**config.mk**
```make
export PLATFORM = asap7
export DESIGN_NAME = tx_fifo
export DESIGN_NICKNAME = d
export VERILOG_FILES = /design/src/rtl/tx_fifo.sv
export SDC_FILE = /design/constraint.sdc
export NUM_CORES = 1
export LEC_CHECK = 0
export BUFFER_PORTS_ARGS = -buffer_cell BUFx4_ASAP7_75t_R
export CORE_ASPECT_RATIO = 0.7
export CORE_UTILIZATION = 55
export CORNER = TC
export CTS_CLUSTER_SIZE = 14
export DETAILED_ROUTE_END_ITERATION = 16
export PLACE_DENSITY = 0.84
export SLEW_MARGIN = 15
export SYNTH_ARGS = -nofsm -noshare
export SYNTH_HDL_FRONTEND = slang
export SYNTH_SLANG_ARGS = --single-unit
```
**constraint.sdc**
```tcl
# times in ps, capacitances in fF
create_clock -name clk -period 290 [get_ports clk]
set_input_delay 29 -clock clk [delete_from_list [all_inputs] [get_ports clk]]
set_output_delay 29 -clock clk [all_outputs]
set_load 1 [all_outputs]
```
**src/rtl/tx_fifo.sv**
```systemverilog
// Transmit FIFO between the bus write port and the serial transmit engine.
// The count register drives full/empty/almost_full; overflow and underflow are sticky.
module tx_fifo #(
    parameter int DATA_WIDTH = 8,
    parameter int DEPTH      = 8,
    parameter int AF_THRESH  = 6
) (
    input  logic                       clk,
    input  logic                       rst_n,
    input  logic                       wr_en,
    input  logic [DATA_WIDTH-1:0]      wr_data,
    input  logic                       rd_en,
    output logic [DATA_WIDTH-1:0]      rd_data,
    output logic                       rd_valid,
    output logic                       full,
    output logic                       empty,
    output logic                       almost_full,
    output logic [$clog2(DEPTH):0]     count,
    output logic                       overflow,
    output logic                       underflow,
    input  logic                       clr_err
);

    localparam int AW = $clog2(DEPTH);
    localparam int CW = AW + 1;
    localparam logic [CW-1:0] DEPTH_C = CW'(DEPTH);
    localparam logic [CW-1:0] AF_C    = CW'(AF_THRESH);

    logic [DATA_WIDTH-1:0] mem_q [DEPTH];
    logic [AW-1:0]         wptr_q, wptr_d;
    logic [AW-1:0]         rptr_q, rptr_d;
    logic [CW-1:0]         count_q, count_d;
    logic [DATA_WIDTH-1:0] rd_data_q, rd_data_d;
    logic                  rd_valid_q, rd_valid_d;
    logic                  overflow_q, overflow_d;
    logic                  underflow_q, underflow_d;
    logic                  wr_acc, rd_acc;

    assign full        = (count_q == DEPTH_C);
    assign empty       = (count_q == '0);
    assign almost_full = (count_q >= AF_C);
    assign count       = count_q;
    assign rd_data     = rd_data_q;
    assign rd_valid    = rd_valid_q;
    assign overflow    = overflow_q;
    assign underflow   = underflow_q;

    // A pop is taken whenever the FIFO holds data; a push is taken when there is
    // room or when a same-cycle pop frees a slot. Rejected requests only set the
    // sticky error flags. A push into an empty FIFO is not forwarded that cycle.
    always_comb begin
        rd_acc      = rd_en && !empty;
        wr_acc      = wr_en && (!full || rd_acc);
        wptr_d      = wptr_q;
        rptr_d      = rptr_q;
        rd_data_d   = rd_data_q;
        rd_valid_d  = rd_acc;
        count_d     = count_q;
        if (wr_acc) begin
            wptr_d = wptr_q + 1'b1;
        end
        if (rd_acc) begin
            rptr_d    = rptr_q + 1'b1;
            rd_data_d = mem_q[rptr_q];
        end
        case ({wr_acc, rd_acc})
            2'b10:   count_d = count_q + 1'b1;
            2'b01:   count_d = count_q - 1'b1;
            default: count_d = count_q;
        endcase
        // A new error event outranks clr_err in the same cycle.
        overflow_d  = (overflow_q && !clr_err) || (wr_en && full && !rd_acc);
        underflow_d = (underflow_q && !clr_err) || (rd_en && empty);
    end

    always_ff @(posedge clk or negedge rst_n) begin
        if (!rst_n) begin
            wptr_q      <= '0;
            rptr_q      <= '0;
            count_q     <= '0;
            rd_data_q   <= '0;
            rd_valid_q  <= 1'b0;
            overflow_q  <= 1'b0;
            underflow_q <= 1'b0;
        end else begin
            wptr_q      <= wptr_d;
            rptr_q      <= rptr_d;
            count_q     <= count_d;
            rd_data_q   <= rd_data_d;
            rd_valid_q  <= rd_valid_d;
            overflow_q  <= overflow_d;
            underflow_q <= underflow_d;
        end
    end

    // Storage is deliberately left out of reset.
    always_ff @(posedge clk) begin
        if (wr_acc) begin
            mem_q[wptr_q] <= wr_data;
        end
    end

endmodule

```
# Word level (Yosys, flattened, before mapping)
# Memories as Yosys holds them, arrays and structs flattened. A register that Yosys moved wholly into a read port is not among the register bits.
# Index checks and enable logic that the tools add are counted.
# word_totals
in_bits,13
word_cells,35
ff_bits,13
ram_bits,64
mem_count,1
# mem_list
name,words,word_bits,rd,rd_clocked_by_memory_dff,write_ports,line_no,rtl
mem_q,8,8,1,1,1,29,logic [DATA_WIDTH-1:0] mem_q [DEPTH];
# op_classes
magnitude_cmp,1
n_eq_ne,3
mux,3
n_addsub,4
reduce_logical,17
# ops
op,n
$pmux 4 s2,1
$logic_and 1x1->1,7
$add 3x1->3 const B,2
$logic_not 1->1,5
$add 4x1->4 const B,1
$eq 4x4->1 const B,1
$ge 4x3->1 const B,1
$logic_not 4->1,1
$sub 4x1->4 const B,1
$logic_or 1x1->1,3
$eq 2x1->1 const B,1
$eq 2x2->1 const B,1
$mux 1,2
$reduce_bool 2->1,1

# Logic depth before layout (Yosys ltp)
# Gate-level depths: netlist (run 1).
# depth
depth_word,7
mapped_depth,9
depth_no_buf,7

# Worst setup path before layout (run 1)
# OpenSTA, ideal clock, no wires.
# synth_path
path_kind,flip-flop to flip-flop
start,"register count_q[1], in the netlist count[1]"
end,"register count_q[2], in the netlist count[2]"
path_stages_with_launch,8
slack_ps,-15.4
required_ps,268.8
arrival_time_ps,284.2
path_buffers,1
setup_ps,21.2
path_cell_list,DFFASRHQNx1 > NAND3x2 > OA211x2 > BUFx3 > FAx1 > OR4x1 > NAND2x1 > AO221x1
# synth_via
elab_chain_cells,7
elab_cells_between_ends,13
cone_classes,2 x add/sub; 3 x eq/ne; 1 x mux; 7 x reduce/logical
# synth_rtl
item,line_no,rtl
start: declaration,32,"logic [CW-1:0] count_q, count_d;"
start signal: assignment,88,count_q <= count_d;
$logic_not 4->1,40,assign empty = (count_q == '0);
$logic_not 1->1,52,rd_acc = rd_en && !empty;
$logic_and 1x1->1,52,
$logic_or 1x1->1,53,wr_acc = wr_en && (!full || rd_acc);
$logic_and 1x1->1,53,
$eq 2x1->1 or $eq 2x2->1 (tied branches),66,"case ({wr_acc, rd_acc})"
$pmux 4 s2 or $reduce_bool 2->1 (tied branches),--,
# Several ways; a longest one is shown, not always the timed one.
# A chain may end at the register's enable or synchronous reset.

# Final worst setup path (run 1)
# layout_path
start,"register count_q[1], in the netlist count[1]"
end,output full
# layout_via
elab_chain_cells,1
# layout_rtl
item,line_no,rtl
$eq 4x4->1,39,assign full = (count_q == DEPTH_C);
end: declaration,15,"output logic full,"
# Every way passes these cells.

==> results of run 1 <==
-- stage by stage --
step             util  hold slack (ps)  total power (uW)  std cells
3_5_place_dp   0.6076            39.57              1622        578
3_3_place_gp   0.6076            39.05              1605        578
6_report       0.6294            2.105              1837        602
5_1_grt        0.6294         0.008299              1894        602
4_1_cts        0.6274           0.6355              1833        599
2_1_floorplan       -            7.837              1491        499
-- flip-flops by register name, indices dropped and copies added (netlist names) --
signal and count:
rptr_q 3, rd_data 8, underflow 1, wptr_q 3
overflow 1, rd_valid 1, count 4, mem_q 64
-- kinds of logic after synthesis --
logic type      count (synthesis)  share of synthesized area
fa+ha+maj                       1                   0.003296
compound gates                147                     0.2508
buf+inv                       107                     0.1036
flops                          85                     0.4300
simple gates                  133                     0.1985
xor+xnor                        5                    0.01319
other cells                     1                  0.0007064
-- cell usage in the layout (no fill, tap or decap), types with 5 or more instances in the layout --
| cell type | instances |
|---|---|
| AO21x2 | 9 |
| AOI21x1 | 9 |
| AND2x2 | 7 |
| TIEHIx1 | 21 |
| OA21x2 | 19 |
| OA31x2 | 8 |
| INVx1 | 78 |
| BUFx3 | 11 |
| OA211x2 | 19 |
| BUFx4 | 41 |
| NOR2x1 | 21 |
| DFFHQNx1 | 64 |
| BUFx2 | 10 |
| DFFASRHQNx1 | 21 |
| OR3x1 | 10 |
| AO21x1 | 73 |
| AND3x1 | 42 |
| OAI21x1 | 5 |
| NAND2x1 | 37 |
-- how the worst max path moves through the flow --
stage,slack [ps],endpoint
2_1_floorplan,-10,count[2]
3_3_place_gp,18,count[2]
3_5_place_dp,8,count[2]
4_1_cts,9,count[2]
5_1_grt,-0.1,count[2]
6_report,8,full
-- metal layers --
| layer | global-route usage | vias up | share of wire |
|---|---|---|---|
| M6 | 0 | 0 | 0 |
| M5 | 0.02114 | 0 | 0.019 |
| M4 | 0.02709 | 34 | 0.14 |
| M3 | 0.1646 | 310 | 0.45 |
| M1 | - | 1666 | - |
| M7 | 0 | - | 0 |
| M2 | 0.2429 | 2308 | 0.39 |
-- repair_timing --
action | CTS | global route
setup endpoints to repair | 0 | 1
hold buffers | 5 | 3
hold endpoints to repair | 25 | 3
-- worst max-delay path, cell delays in order, from the launching register on --
cell and delay (ps):
DFFASRHQNx1 78, BUFx3 30, AND3x1 32, AND2x2 25
BUFx4 24
-- report_power, final --
part | total, uW | leakage, uW | switching (uW) | internal [uW]
registers | 749 | 0.0183 | 117 | 632
logic | 865 | 0.0334 | 423 | 443
clock network | 222 | 0.00220 | 113 | 110
-- final cells by class --
cell class | instances | area (um2)
multi-input combinational | 286 | 28.84
timing repair buffer | 51 | 5.190
tap | 64 | 1.866
tie | 21 | 0.9185
fill | 547 | 40.46
sequential | 85 | 26.62
inverter | 79 | 3.485
clock buffer | 16 | 1.793
==> out/results.txt, run 1 <==
RR Endpoint: count[2]
DR WL M4: 161 um
Ant. Diodes: 0
Synth warn: 1
Die Area: 159.7 um2
Worst Setup End Kind: output pin
Overall Global Routing Usage: 0.09268
Routability cong.: 0.5894
Placed Area: 66.34 um2
DR iter-0 viols: 95
Max-capacitance violation count: 0
Clock sink count: 85
Synthesized area: 61.92 um2
DR WL M3: 537 um
P&R area growth vs syn: 10.97%
Period minus WS final: 282.4 ps
Grt ovf: 0
DP HPWL: 858.1 um
Worst Hold Depth: 2
Share of layout cells above drive strength 1: 0.2658
Core Area: 109.2 um2
Outcome: completed
Top cell type by total area after synthesis: DFFHQNx1
First-pass GRT wire length: 1.881 mm
Worst Reg-to-Reg Cells: 6
Ys async rst share: 0.2471
Worst r2r src: count[1]
DR WL/cell: 1.972 um
Setup crit start kind: flip-flop
CP Max Fanout: 4
Row cnt: 32
Vias per inst: 7.173
Crit. Startpoint: count[1]
Final Hold Violating Endpoints: 0
Clk root buf: BUFx4
Resize count post-CTS: 0
M2 WL: 464 um
Hold path startpoint: wr_data[7]
Setup ws final: 7.623 ps
Register area share after synthesis: 0.4300
CP arrival: 253 ps
Main synth FF type: DFFHQNx1
Final setup vio count: 0
Final instance area: 68.72 um2
Post-DRT Antenna Nets: 0
Hold Path Class: input port to flip-flop
Library cells used by synthesis: 36
Pre-CTS setup slack: 8.374 ps
Most frequent cells after synthesis: INVx1 (78), AO21x1 (73), DFFHQNx1 (64)
FF+latch count, synth: 85
Final wirelength: 1.187 mm
CTS HTree Levels: 3
Worst skew pair latency: 64 ps
Final period util: 0.9737
Setup TNS: 0 ps
Reg2Reg Setup Slack: 8 ps
Number of port buffers: 30
Gate Count Post-Synth: 479
Clock-pin transition on the worst setup and hold timing paths: 25 ps
Synth top area cells: DFFHQNx1 (30%), DFFASRHQNx1 (13%), AO21x1 (10%), AND3x1 (5.9%), INVx1 (5.5%)
CTS buffer count: 9
Final #Nets: 547
Worst Hold Path EP: mem_q[7][7]
Vias in the first global route: 3851
Post-Syn Area per Cell: 0.1293 um2
Vias after detailed routing: 4318
Pwr dens: 26730 nW/um2
I/O pin total: 31
Max Root-Sink Buffers: 2
Die Wd: 14.68 um
Max VDD drop: 5.626 mV
Synth top area share: 0.3014
Starting Density: 0.5672
CTS tree: done
Largest net degree at the start of global routing: 68
TritonRoute pass-1 iters: 3
Setup bufs post-CTS: 0
Max Freq: 3.541 GHz
Final Max Tran Viols: 0
Kind of critical path: flip-flop to output pin
Die Ht: 10.88 um
Max-slew headroom: 0.5301
Clk_skew: 4.099 ps
Most frequent cell after synthesis: INVx1
Worst path required time: 261 ps
DRC: 0
Static Leak: 0.05389 uW
Actual slew at the worst max-slew pin: 150.4 ps
RSZ-0062 raised after global routing: yes
Power figures use the tool's default switching activity.
==> inputs of run 2 (changes only) <==
- CTS_BUF_LIST: default -> BUFx16f_ASAP7_75t_R
==> run 2 against run 1 <==
Worst setup slack better by 1.5 ps; wire length is 2.1% higher; worst hold slack better by 0.87 ps; final area is 1.4% higher; sequential power is 1% higher; utilization is 0.85 points higher; sequential share of layout area is 0.52 points lower; clock skew is 1.4 ps higher; cell count is 1.2% lower; largest cell class unchanged; largest power group unchanged.
==> out/results.txt, run 2 (synthesized netlist as in run 1, its figures left out) <==
Outcome: completed
Routability cong.: 0.5894 (unchanged)
Clock-pin transition on the worst setup and hold timing paths: 11 ps (-14 ps)
Final wirelength: 1.212 mm (+2.1%)
CTS HTree Levels: 3 (unchanged)
Vias in the first global route: 3821 (-0.78%)
Max reg flops: 64 (unchanged)
DR iter-0 viols: 102 (+7.4%)
Setup TNS: 0 ps (unchanged)
Final #Nets: 540 (-1.3%)
Max Root-Sink Buffers: 2 (unchanged)
Pre-CTS setup slack: 8.374 ps (unchanged)
DR WL/cell: 2.037 um (+3.3%)
TritonRoute pass-1 iters: 4 (+1)
Core Area: 109.2 um2 (unchanged)
Crit. Startpoint: count[3]
Final setup vio count: 0 (unchanged)
RSZ-0062 raised after global routing: no
Worst Reg-to-Reg Cells: 7 (+1)
CTS tree: done
CTS buffer count: 9 (unchanged)
Resize count post-CTS: 0 (unchanged)
Pwr dens: 28390 nW/um2 (+6.2%)
Register bank with the most flops: mem_q
CP max-delay cell: DFFASRHQNx1
Critical path's most frequent cell: INVx1
Period minus WS final: 280.9 ps (-1.474 ps)
CP arrival: 319 ps (+66 ps)
P&R area growth vs syn: 12.48%
Clk root buf: BUFx16f
Vias per inst: 7.311 (+1.9%)
Die Ht: 10.88 um (unchanged)
Final Hold Violating Endpoints: 0 (unchanged)
Worst r2r src: count[3]
Commonest non-fill, non-tap cell in the layout: INVx1
Setup ws final: 9.097 ps (+1.474 ps)
Worst skew pair latency: 49 ps (-15 ps)
M2 WL: 464 um (unchanged)
Starting Density: 0.5672 (unchanged)
Reg2Reg Setup Slack: 9 ps (about the same)
CP peak stage delay: 68 ps (-10 ps)
Max-slew headroom: 0.5277 (-0.002474)
First-pass GRT wire length: 1.915 mm (+1.8%)
Hold Path Class: input port to asynchronous set/reset pin
Row cnt: 32 (unchanged)
Clk_skew: 5.463 ps (+1.365 ps)
Critical path cell sequence: INVx1 -> OA211x2 -> FAx1 -> INVx1 -> OR4x1 -> AND4x1 -> AO221x1
Final Util: 0.6380 (+0.008547)
Final Total Pwr: 1977 uW (+7.7%)
DR WL M3: 553 um (+3.0%)
DP HPWL: 858.1 um (unchanged)
Vias after detailed routing: 4350 (+0.74%)
Max-capacitance violation count: 0 (unchanged)
Final hold slack: 2.978 ps (+0.8728 ps)
Clock sink count: 85 (unchanged)
Worst Setup End Kind: flip-flop
Die Wd: 14.68 um (unchanged)
Kind of critical path: flip-flop to flip-flop
Max Freq: 3.560 GHz (+0.52%)
Worst path required time: 329 ps (+68 ps)
Largest net degree at the start of global routing: 68 (unchanged)
Final Max Tran Viols: 0 (unchanged)
Actual slew at the worst max-slew pin: 151.1 ps (+0.7918 ps)
Number of port buffers: 30 (unchanged)
Most frequent cells in the layout: INVx1 (82), AO21x1 (73), DFFHQNx1 (64), AND3x1 (42), NAND2x1 (37)
Static Leak: 0.05607 uW (+4.1%)
Ant. Diodes: 0 (unchanged)
Share of layout cells above drive strength 1: 0.2486 (-0.01721)
Die Area: 159.7 um2 (unchanged)
RR Endpoint: count[2]
Grt ovf: 0 (unchanged)
Overall Global Routing Usage: 0.09414 (+0.001458)
DRC: 0 (unchanged)
DR WL M4: 169 um (+5.0%)
I/O pin total: 31 (unchanged)
Setup crit start kind: flip-flop
CP Max Fanout: 4 (unchanged)
Post-DRT Antenna Nets: 0 (unchanged)
Final period util: 0.9686 (-0.005083)
Max VDD drop: 6.764 mV (+20%)
## run 2: layer usage
layer  part of all wire  vias to the layer above  global-route usage
M1                    -                     1652                   -
M2                 0.38                     2337              0.2467
M3                 0.46                      331              0.1667
M4                 0.14                       30             0.02810
M5                0.021                        0             0.02166
M6                    0                        0                   0
M7                    0                        -                   0
## run 2: power by group
| part | internal [uW] | leakage, uW | switching, uW |
|---|---|---|---|
| combinational | 442 | 0.0329 | 425 |
| clock | 217 | 0.00486 | 137 |
| sequential | 639 | 0.0183 | 118 |
| total | 1300 | 0.0561 | 679 |
## run 2: how the worst max path moves through the flow
stage	endpoint	slack, ps
global placement	count[2]	18
detailed placement	count[2]	8
finish	count[2]	9
floorplan	count[2]	-10
CTS	count[2]	10
global route	count[2]	0.4
## run 2: critical path, delay by kind of cell, from the launching register on
family          cells  cell delay (ps)
compound gates      2               72
fa+ha+maj           1               41
buf+inv             2               32
flops               1               68
simple gates        2               56
## run 2: what timing repair did
| action | in CTS | in global routing |
|---|---|---|
| endpoints found under the hold margin | 21 | 0 |
| setup buffers | 0 | 0 |
| endpoints found under the setup margin | 0 | 0 |
| hold buffers | 1 | 0 |
## run 2: final cells by class
type / count / area, um2
clock buffers: 9 / 2.887
well taps: 64 / 1.866
flip-flops and latches: 85 / 26.62
tie cells: 21 / 0.9185
fillers: 535 / 39.53
repair buffers: 44 / 4.680
inverters: 79 / 3.485
clock inverters: 7 / 0.3499
multi-input cells: 286 / 28.84
## run 2: metrics by stage
stage / cells / instance area [um2]
after floorplan: 499 / 62.85
after global placement: 578 / 66.34
after detailed placement: 578 / 66.34
after CTS: 595 / 69.65
after global routing: 595 / 69.65
final: 595 / 69.65
==> inputs of run 3 (changes only) <==
- ABC_AREA: default -> 1
==> run 3 against run 2 <==
Flip-flop and latch count stayed put; non-clock buffer count is 13 higher; final area is 5.0% higher; via count is 7.3% higher; register-to-register slack better by 3 ps; sequential power is 3.2% higher; utilization is 2.6 points higher.
==> out/results.txt, run 3 <==
P&R area growth vs syn: 15.58%
Pwr dens: 31030 nW/um2 (+9.3%)
Vias per inst: 7.371 (+0.83%)
Int Pwr: 1447 uW (+12%)
CTS HTree Levels: 3 (unchanged)
Ys async rst share: 0.2471 (unchanged)
Register area share after synthesis: 0.4207 (-0.009213)
Register area: 26.62 um2 (unchanged)
Hold Path Class: input port to asynchronous set/reset pin
Post-synthesis adder-cell area fraction: 0.003226 (-0.00007064)
Core Area: 110.1 um2 (+0.85%)
Post-synthesis simple-gate area fraction: 0.2532 (+0.05473)
Die Ht: 10.97 um (+0.89%)
Library cells used by synthesis: 24 (-33%)
Overall Global Routing Usage: 0.1003 (+0.006141)
Sequential share of power: 0.344 (-0.039)
Fillers: 598 (+12%)
RSZ-0062 raised after global routing: no
Worst skew pair latency: 49 ps (about the same)
CP Max Fanout: 3 (-1)
First-pass GRT wire length: 2.105 mm (+9.9%)
Critical path cell sequence: NAND2x1 -> OAI21x1 -> NOR2x1 -> FAx1 -> XOR2x2 -> XOR2x2 -> NAND2x1 -> OAI21x1
FF+latch count, synth: 85 (unchanged)
DR iter-0 viols: 134 (+31%)
Sw Ratio: 0.3622 (+0.01857)
Largest net degree at the start of global routing: 35 (-49%)
Top cell type by total area after synthesis: DFFHQNx1
CP arrival: 306 ps (-14 ps)
Worst path required time: 317 ps (-11 ps)
Vias in the first global route: 4113 (+7.6%)
Vias after detailed routing: 4666 (+7.3%)
Clock-pin transition on the worst setup and hold timing paths: 12 ps (about the same)
Starting Density: 0.5747 (+0.007509)
Clock network fraction of total power: 0.180 (about the same)
Ant. Diodes: 0 (unchanged)
Final wirelength: 1.329 mm (+9.7%)
Net Sw Power: 821.8 uW (+21%)
Area of the multi-input gates: 32.37 um2 (+12%)
Largest family of logic cells by synthesized area: simple AND/OR/NAND/NOR gates
Clock sink count: 85 (unchanged)
Commonest non-fill, non-tap cell in the layout: AO21x1
Actual slew at the worst max-slew pin: 167.6 ps (+16.43 ps)
Synth warn: 1 (unchanged)
Final Max Tran Viols: 0 (unchanged)
DP HPWL: 913.3 um (+6.4%)
Compound-Gate Fraction of Synth Area: 0.2295 (-0.02127)
Register bank with the most flops: mem_q
Final period util: 0.9591 (-0.009485)
Final Hold Violating Endpoints: 0 (unchanged)
Max Root-Sink Buffers: 2 (unchanged)
Final Total Pwr: 2269 uW (+15%)
Final hold slack: 5.989 ps (+3.011 ps)
CTS tree: done
I/O pin total: 31 (unchanged)
Row cnt: 32 (unchanged)
CP max-delay cell: DFFASRHQNx1
Final #Nets: 578 (+7.0%)
Grt ovf: 0 (unchanged)
Clk root buf: BUFx16f
Synth top area share: 0.2949 (-0.006458)
M2 WL: 549 um (+18%)
Most frequent cell after synthesis: AO21x1
Synthesized area: 63.28 um2 (+2.2%)
Period minus WS final: 278.2 ps (-2.751 ps)
CP peak stage delay: 72 ps (+4 ps)
Max VDD drop: 8.053 mV (+19%)
Post-DRT Antenna Nets: 0 (unchanged)
Most frequent cells after synthesis: AO21x1 (130), NAND2x1 (86), OR3x1 (65)
DR WL/cell: 2.100 um (+3.1%)
Gate Count Post-Synth: 506 (+5.6%)
Most frequent cells in the layout: AO21x1 (130), NAND2x1 (86), OR3x1 (65), DFFHQNx1 (64), INVx1 (41)
DRC: 0 (unchanged)
Max-slew headroom: 0.4763 (-0.05133)
Comb power frac: 0.476 (+0.038)
Kind of critical path: flip-flop to flip-flop
Die Wd: 14.82 um (+0.94%)
Main synth FF type: DFFHQNx1
Die Area: 162.6 um2 (+1.8%)
DR WL M4: 183 um (+8.3%)
Static Leak: 0.05570 uW (-0.66%)
Post-Syn Area per Cell: 0.1251 um2 (-3.3%)
Outcome: completed
Setup crit start kind: flip-flop
Max-capacitance violation count: 0 (unchanged)
Final setup vio count: 0 (unchanged)
Clk_skew: 5.078 ps (-0.3855 ps)
Share of layout cells above drive strength 1: 0.1617 (-0.08690)
XOR/XNOR Fraction of Synth Area: 0.02558 (+0.01239)
Max Freq: 3.595 GHz (+0.99%)
Worst Setup End Kind: flip-flop
Max reg flops: 64 (unchanged)
Synth top area cells: DFFHQNx1 (29%), AO21x1 (18%), DFFASRHQNx1 (13%), NAND2x1 (12%), OR3x1 (9.0%)
TritonRoute pass-1 iters: 3 (-1)
CTS buffer count: 9 (unchanged)
Number of port buffers: 30 (unchanged)
DR WL M3: 585 um (+5.8%)
Routability cong.: 0.5852 (-0.71%)
-- run 3: worst max-delay path: cells and delay by family (launching register included) --
family	cells	cell delay [ps]
AO/OA/AOI/OAI	2	32
adder cells (fa/ha/maj)	1	27
AND/OR/NAND/NOR	3	59
XOR/XNOR	2	66
flip-flops	1	72
-- run 3: metal layers --
metal,share of wire,vias up,GRT usage
M7,0,-,0
M6,0,0,0
M5,0.0083,0,0.01602
M4,0.14,12,0.02996
M3,0.44,361,0.1785
M2,0.41,2516,0.2660
M1,-,1777,-
-- run 3: path summary, 6_finish.rpt --
path | startpoint | to | slack (ps) | depth (start not counted)
max in group asynchronous | rst_n | rd_data[1] | 264 | 2
worst max register to register | count[3] | count[2] | 12 | 8
worst max-delay path | count[3] | count[2] | 12 | 8
min in group clk | clr_err | underflow | 15 | 3
worst min register to register | mem_q[3][1] | mem_q[3][1] | 62 | 2
worst min-delay path | rst_n | rd_data[0] | 6 | 2
-- run 3: cell type report --
type / instances / share of cell area
clock buffer: 11 / 0.04825
clock inverter: 5 / 0.003788
inverter: 43 / 0.02691
multi-input combinational: 347 / 0.4426
sequential: 85 / 0.3640
tap: 64 / 0.02552
tie: 21 / 0.01256
timing repair buffer: 57 / 0.07636
-- run 3: cell families (layout without fill, tap and decap cells) --
family,Yosys count,after routing
buf+inv,73,116
compound gates,157,157
fa+ha+maj,1,1
flops,85,85
xor+xnor,10,10
simple gates,179,179
other cells,1,21
-- run 3: timing repair --
action,in CTS,in global routing
resized for setup,1,0
gates cloned,0,0
hold endpoints to repair,21,0
setup buffers,0,2
hold buffers,1,0
setup endpoints to repair,29,6
-- run 3: metrics by stage --
| stage | setup WS (ps) | utilization | setup TNS [ps] | instance area (um2) | cells |
|---|---|---|---|---|---|
| 2_1_floorplan | -3.847 | - | -3.847 | 64.15 | 526 |
| 3_3_place_gp | -0.9178 | 0.6273 | -2.490 | 69.07 | 614 |
| 3_5_place_dp | -4.917 | 0.6273 | -109.6 | 69.07 | 614 |
| 4_1_cts | 7.434 | 0.6626 | 0 | 72.96 | 631 |
| 5_1_grt | 3.369 | 0.6642 | 0 | 73.13 | 633 |
| 6_report | 11.85 | 0.6642 | 0 | 73.13 | 633 |
-- run 3: power groups by stage --
stage               Sequential (uW)  Clock, uW  Combinational (uW)
floorplan                       765          0                 889
global placement                786          0                1050
detailed placement              791          0                1060
CTS                             783        410                1070
global route                    791        420                1120
finish                          781        409                1080
